$ cat config.mk
export PLATFORM = asap7
export DESIGN_NAME = regfile
export DESIGN_NICKNAME = d
export VERILOG_FILES = /design/src/rtl/regfile_pkg.sv /design/src/rtl/regfile_read_port.sv /design/src/rtl/regfile.sv
export SDC_FILE = /design/constraint.sdc
export NUM_CORES = 2
export LEC_CHECK = 0
export BUFFER_PORTS_ARGS = -buffer_cell BUFx2_ASAP7_75t_R
export CAP_MARGIN = 30
export CORE_AREA = 1 1 38.3 38.5
export CORNER = TC
export DETAILED_ROUTE_END_ITERATION = 12
export DIE_AREA = 0 0 39.3 39.5
export GPL_ROUTABILITY_DRIVEN = 0
export PLACE_DENSITY = 0.91
export SLEW_MARGIN = 20
export SYNTH_ARGS = -nofsm -noshare
export SYNTH_HDL_FRONTEND = slang
export SYNTH_SLANG_ARGS = --single-unit
$ cat constraint.sdc
# times in ps, capacitances in fF
create_clock -name clk -period 420 [get_ports clk]
set_input_delay 84 -clock clk [delete_from_list [all_inputs] [get_ports clk]]
set_output_delay 84 -clock clk [all_outputs]
set_load 1 [all_outputs]
$ cat src/rtl/regfile_pkg.sv
// Shared constants for the general-purpose register file: bus widths and the
// polarity of the reset / write / read enables.
package regfile_pkg;
    localparam int REG_BUS_W  = 32;
    localparam int REG_ADDR_W = 5;
    localparam int REG_NUM    = 1 << REG_ADDR_W;

    localparam logic [REG_BUS_W-1:0] ZERO_WORD = '0;
    localparam logic RST_ENABLE   = 1'b1;
    localparam logic WRITE_ENABLE = 1'b1;
    localparam logic READ_ENABLE  = 1'b1;
endpackage

$ cat src/rtl/regfile_read_port.sv
// One combinational read port: reset/enable/$0 gating, then write-first bypass,
// then the stored entry.
module regfile_read_port
    import regfile_pkg::*;
#(
    parameter int DATA_W   = REG_BUS_W,
    parameter int ADDR_W   = REG_ADDR_W,
    parameter int NUM_REGS = REG_NUM
) (
    input  logic              rst,
    input  logic              read_en,
    input  logic [ADDR_W-1:0] read_addr,
    input  logic              write_en,
    input  logic [ADDR_W-1:0] write_addr,
    input  logic [DATA_W-1:0] write_data,
    input  logic [DATA_W-1:0] regs [NUM_REGS],
    output logic [DATA_W-1:0] read_data
);
    always_comb begin
        read_data = '0;
        if (rst == RST_ENABLE) begin
            read_data = '0;
        end else if (read_en != READ_ENABLE) begin
            read_data = '0;
        end else if (read_addr == '0) begin
            // $0 wins even over a bypassed write to $0.
            read_data = '0;
        end else if (write_en == WRITE_ENABLE && write_addr == read_addr) begin
            read_data = write_data;
        end else begin
            read_data = regs[read_addr];
        end
    end
endmodule

$ cat src/rtl/regfile.sv
// General-purpose register file: one synchronous write port from write-back,
// two combinational read ports with same-cycle bypass; $0 is hard zero.
module regfile
    import regfile_pkg::*;
#(
    parameter int DATA_W   = REG_BUS_W,
    parameter int ADDR_W   = REG_ADDR_W,
    parameter int NUM_REGS = REG_NUM
) (
    input  logic              clk,
    input  logic              rst,
    input  logic              writeReg_i,
    input  logic [ADDR_W-1:0] writeAddr_i,
    input  logic [DATA_W-1:0] writeData_i,
    input  logic              readReg1_i,
    input  logic [ADDR_W-1:0] readAddr1_i,
    output logic [DATA_W-1:0] readData1_o,
    input  logic              readReg2_i,
    input  logic [ADDR_W-1:0] readAddr2_i,
    output logic [DATA_W-1:0] readData2_o
);
    logic [DATA_W-1:0] regs [NUM_REGS];

    // Reset has priority, so a write presented during reset is dropped.
    always_ff @(posedge clk) begin
        if (rst == RST_ENABLE) begin
            for (int i = 0; i < NUM_REGS; i++) regs[i] <= '0;
        end else if (writeReg_i == WRITE_ENABLE && writeAddr_i != '0) begin
            regs[writeAddr_i] <= writeData_i;
        end
    end

    regfile_read_port #(.DATA_W(DATA_W), .ADDR_W(ADDR_W), .NUM_REGS(NUM_REGS)) u_rd1 (
        .rst        (rst),
        .read_en    (readReg1_i),
        .read_addr  (readAddr1_i),
        .write_en   (writeReg_i),
        .write_addr (writeAddr_i),
        .write_data (writeData_i),
        .regs       (regs),
        .read_data  (readData1_o)
    );

    regfile_read_port #(.DATA_W(DATA_W), .ADDR_W(ADDR_W), .NUM_REGS(NUM_REGS)) u_rd2 (
        .rst        (rst),
        .read_en    (readReg2_i),
        .read_addr  (readAddr2_i),
        .write_en   (writeReg_i),
        .write_addr (writeAddr_i),
        .write_data (writeData_i),
        .regs       (regs),
        .read_data  (readData2_o)
    );
endmodule

==> reports/metrics.yaml <==
sta:
  fin_skew_ps: 0
  tns_ps: -2728
  max-slew-margin-rel_pct: 5.356
  period_share_pct: 115.7
  rsz0062_at_grt: "true"
  drv_slew: 0
  fin_crit_ps: 486.0
  hold_violations: 0
  max_freq_ghz: 2.057
  tightest_slew_ps: 302.9
  layout_setup_ws_ps: -66.03
  whs_ps: 7.797
  final-setup-viol-count: 64
drt:
  detail-route-antenna-nets: 0
  wl_per_cell_um: 4.062
  wl_um: 31980
  drc_errors: 0
  dr_total_vias: 81710
  drtIter0Drc: 3484
  avgViaCountPerCell: 10.38
  first_pass_iters: 6
global_route:
  grt_pass1_vias: 67350
  grt_max_degree: 184
  grt_overflow: 0
  grt_pass1_wl_um: 42200
  grt_use_total_pct: 22.42
cells_and_area:
  finish.net_count: 7537
  antenna_cells: 0
  stdcell_area_um2: 962.7
  seq_area_um2: 289.3
  reg_top3: "regs x992"
  layout_common_cells: "OA211x2 (1777), NAND2x1 (1421), DFFHQNx1 (992)"
  largest_reg_flops: 992
  multi_input_area_um2: 491.0
  mostFrequentLayoutCell: "OA211x2"
  regMostFlops: "regs"
  drive_gt1_share_pct: 44.38
  fillers: 5316
  finish.utilization_pct: 69.35
  area_growth_pct: 10.70
critical_path:
  crit_family: "compound AO/OA/AOI/OAI gates"
  rr_startpoint: "regs[474]"
  crit_buf_inv: 1
  end_kind: "output port"
  slowest_stage: "DFFHQNx1"
  startpoint_type: "flip-flop"
  cp_num_cells: 7
  ff2ff_path_depth: 5
  crit_type: "flip-flop to output port"
  cp_max_fo: 2
  cp_slowest_stage_delay_ps: 61
  path_cells: "NAND2x1 -> OA211x2 -> OR3x1 -> OA211x2 -> AO221x1 -> OA211x2 -> BUFx3"
  startpoint: "regs[476]"
  crit_top_cell: "OA211x2"
  cp.required_ps: 336
  worstPathArrival_ps: 402
pwr:
  ir_worst_vdd_v: 0.006579
  powerDensity_nw_per_um2: 6507
  power_leakage_nw: 1005
run_status:
  violations: "setup timing"
  status: "finished, violations left"
yosys:
  ys_ff_latch: 992
  synth_cell_types: 38
  yosysWarnings: 1
  synthesis.area_um2: 869.7
  syn_area_per_cell_um2: 0.1202
  synth_ff_type: "DFFHQNx1"
  synth-async-reset-ratio_pct: 0
  seq_area_frac_synth_pct: 33.26
  syn_nets: 7285
  syn_inst: 7233
placed_design:
  dpl.hpwl_um: 18980
  dpl_cell_area_um2: 890.5
  place.port_buffers: 115
  post-place-ws_ps: -68.08
worst_hold_path:
  min_delay_path_depth: 2
  hold_start: "writeData_i[9]"
  worstHoldPathType: "primary input to flip-flop"
clock_tree:
  cts_tree: "built"
  cts_buffers: 52
  clk_path_buf_depth: 3
  cts_hold_buf: 0
  cts_sinks: 992
  clkSlewWorstSetupHoldPaths_ps: 28
  htree_levels: 2
  clk_latency_ps: 114
  ctsRootBufferMaster: "BUFx8"
die:
  dieHeight_um: 39.50
  ioPinCount: 116
  fp.dieW_um: 39.30
  start_util_pct: 62.65
  die-area_um2: 1552
  placementRows: 138
  core-area_um2: 1388
flow_run:
  timing.max_cap.violations: 0
what timing repair did:
item                                    in CTS  in global routing
endpoints found under the setup margin      64                 64
hold endpoints to repair                     0                  0
gates cloned                                15                 28
setup buffers                              199                 96
pin swaps                                  302                140
resized for setup                          255                124
cells in the mapped netlist (all sizes together) (53+ instances only):
library cell	number	share of area, %
AND2	112	1.1
AND3	98	0.99
AO21	671	6.7
AO221	53	0.89
BUF	851	7.5
DFFHQN	992	33
INV	588	3.0
NAND2	1424	14
NOR2	87	0.88
OA21	164	1.9
OA211	1777	24
OR3	100	1.0
OR4	80	0.94
path summary, 6_finish.rpt:
kind	endpoint	slack, ps
max reg2reg	regs[474]	246
min reg2reg	regs[666]	83
min	regs[169]	8
max	readData2_o[28]	-66
metrics by stage:
step | cells | power [mW]
2_1_floorplan | 7233 | 3.740
3_3_place_gp | 7441 | 3.973
3_5_place_dp | 7441 | 3.984
4_1_cts | 7752 | 6.123
5_1_grt | 7874 | 6.293
6_report | 7874 | 6.265
cell families after synthesis:
group                  after synthesis  synth area share [%]
AO/OA/AOI/OAI                     2787                 35.58
flip-flops                         992                 33.26
AND/OR/NAND/NOR                   2006                 20.51
XOR/XNOR                             9                0.1660
buffers and inverters             1439                 10.49
metal layers:
metal,up-vias,wire [um],track usage [%],part of all wire [%]
M7,-,140,1.172,0.44
M6,30,317,0.4143,0.99
M5,335,2709,10.14,8.5
M4,2686,7884,13.16,25
M3,11790,14110,42.60,44
M2,40680,6821,44.12,21
M1,26190,-,-,-
final cells by class:
type                            instances  area share, %
Clock buffer                           83          2.376
Clock inverter                         14         0.2060
Inverter                              588          2.715
Multi-Input combinational cell       4802          51.00
Sequential cell                       992          30.05
Tap cell                              346          1.048
Timing Repair Buffer                 1048          12.59
Timing Repair inverter                  1        0.01514
power breakdown:
| group | internal, mW | switching (mW) |
|---|---|---|
| Sequential | 2.85 | 0.0309 |
| Combinational | 0.527 | 0.634 |
| Clock | 1.17 | 1.06 |
worst register-to-register path: stages, from the launching register on:
cell and delay (ps):
DFFHQNx1 62, BUFx3 27, BUFx3 18, BUFx3 17
NAND2x1 11, OA211x2 30
No activity file was read; power rests on OpenSTA's default activity.
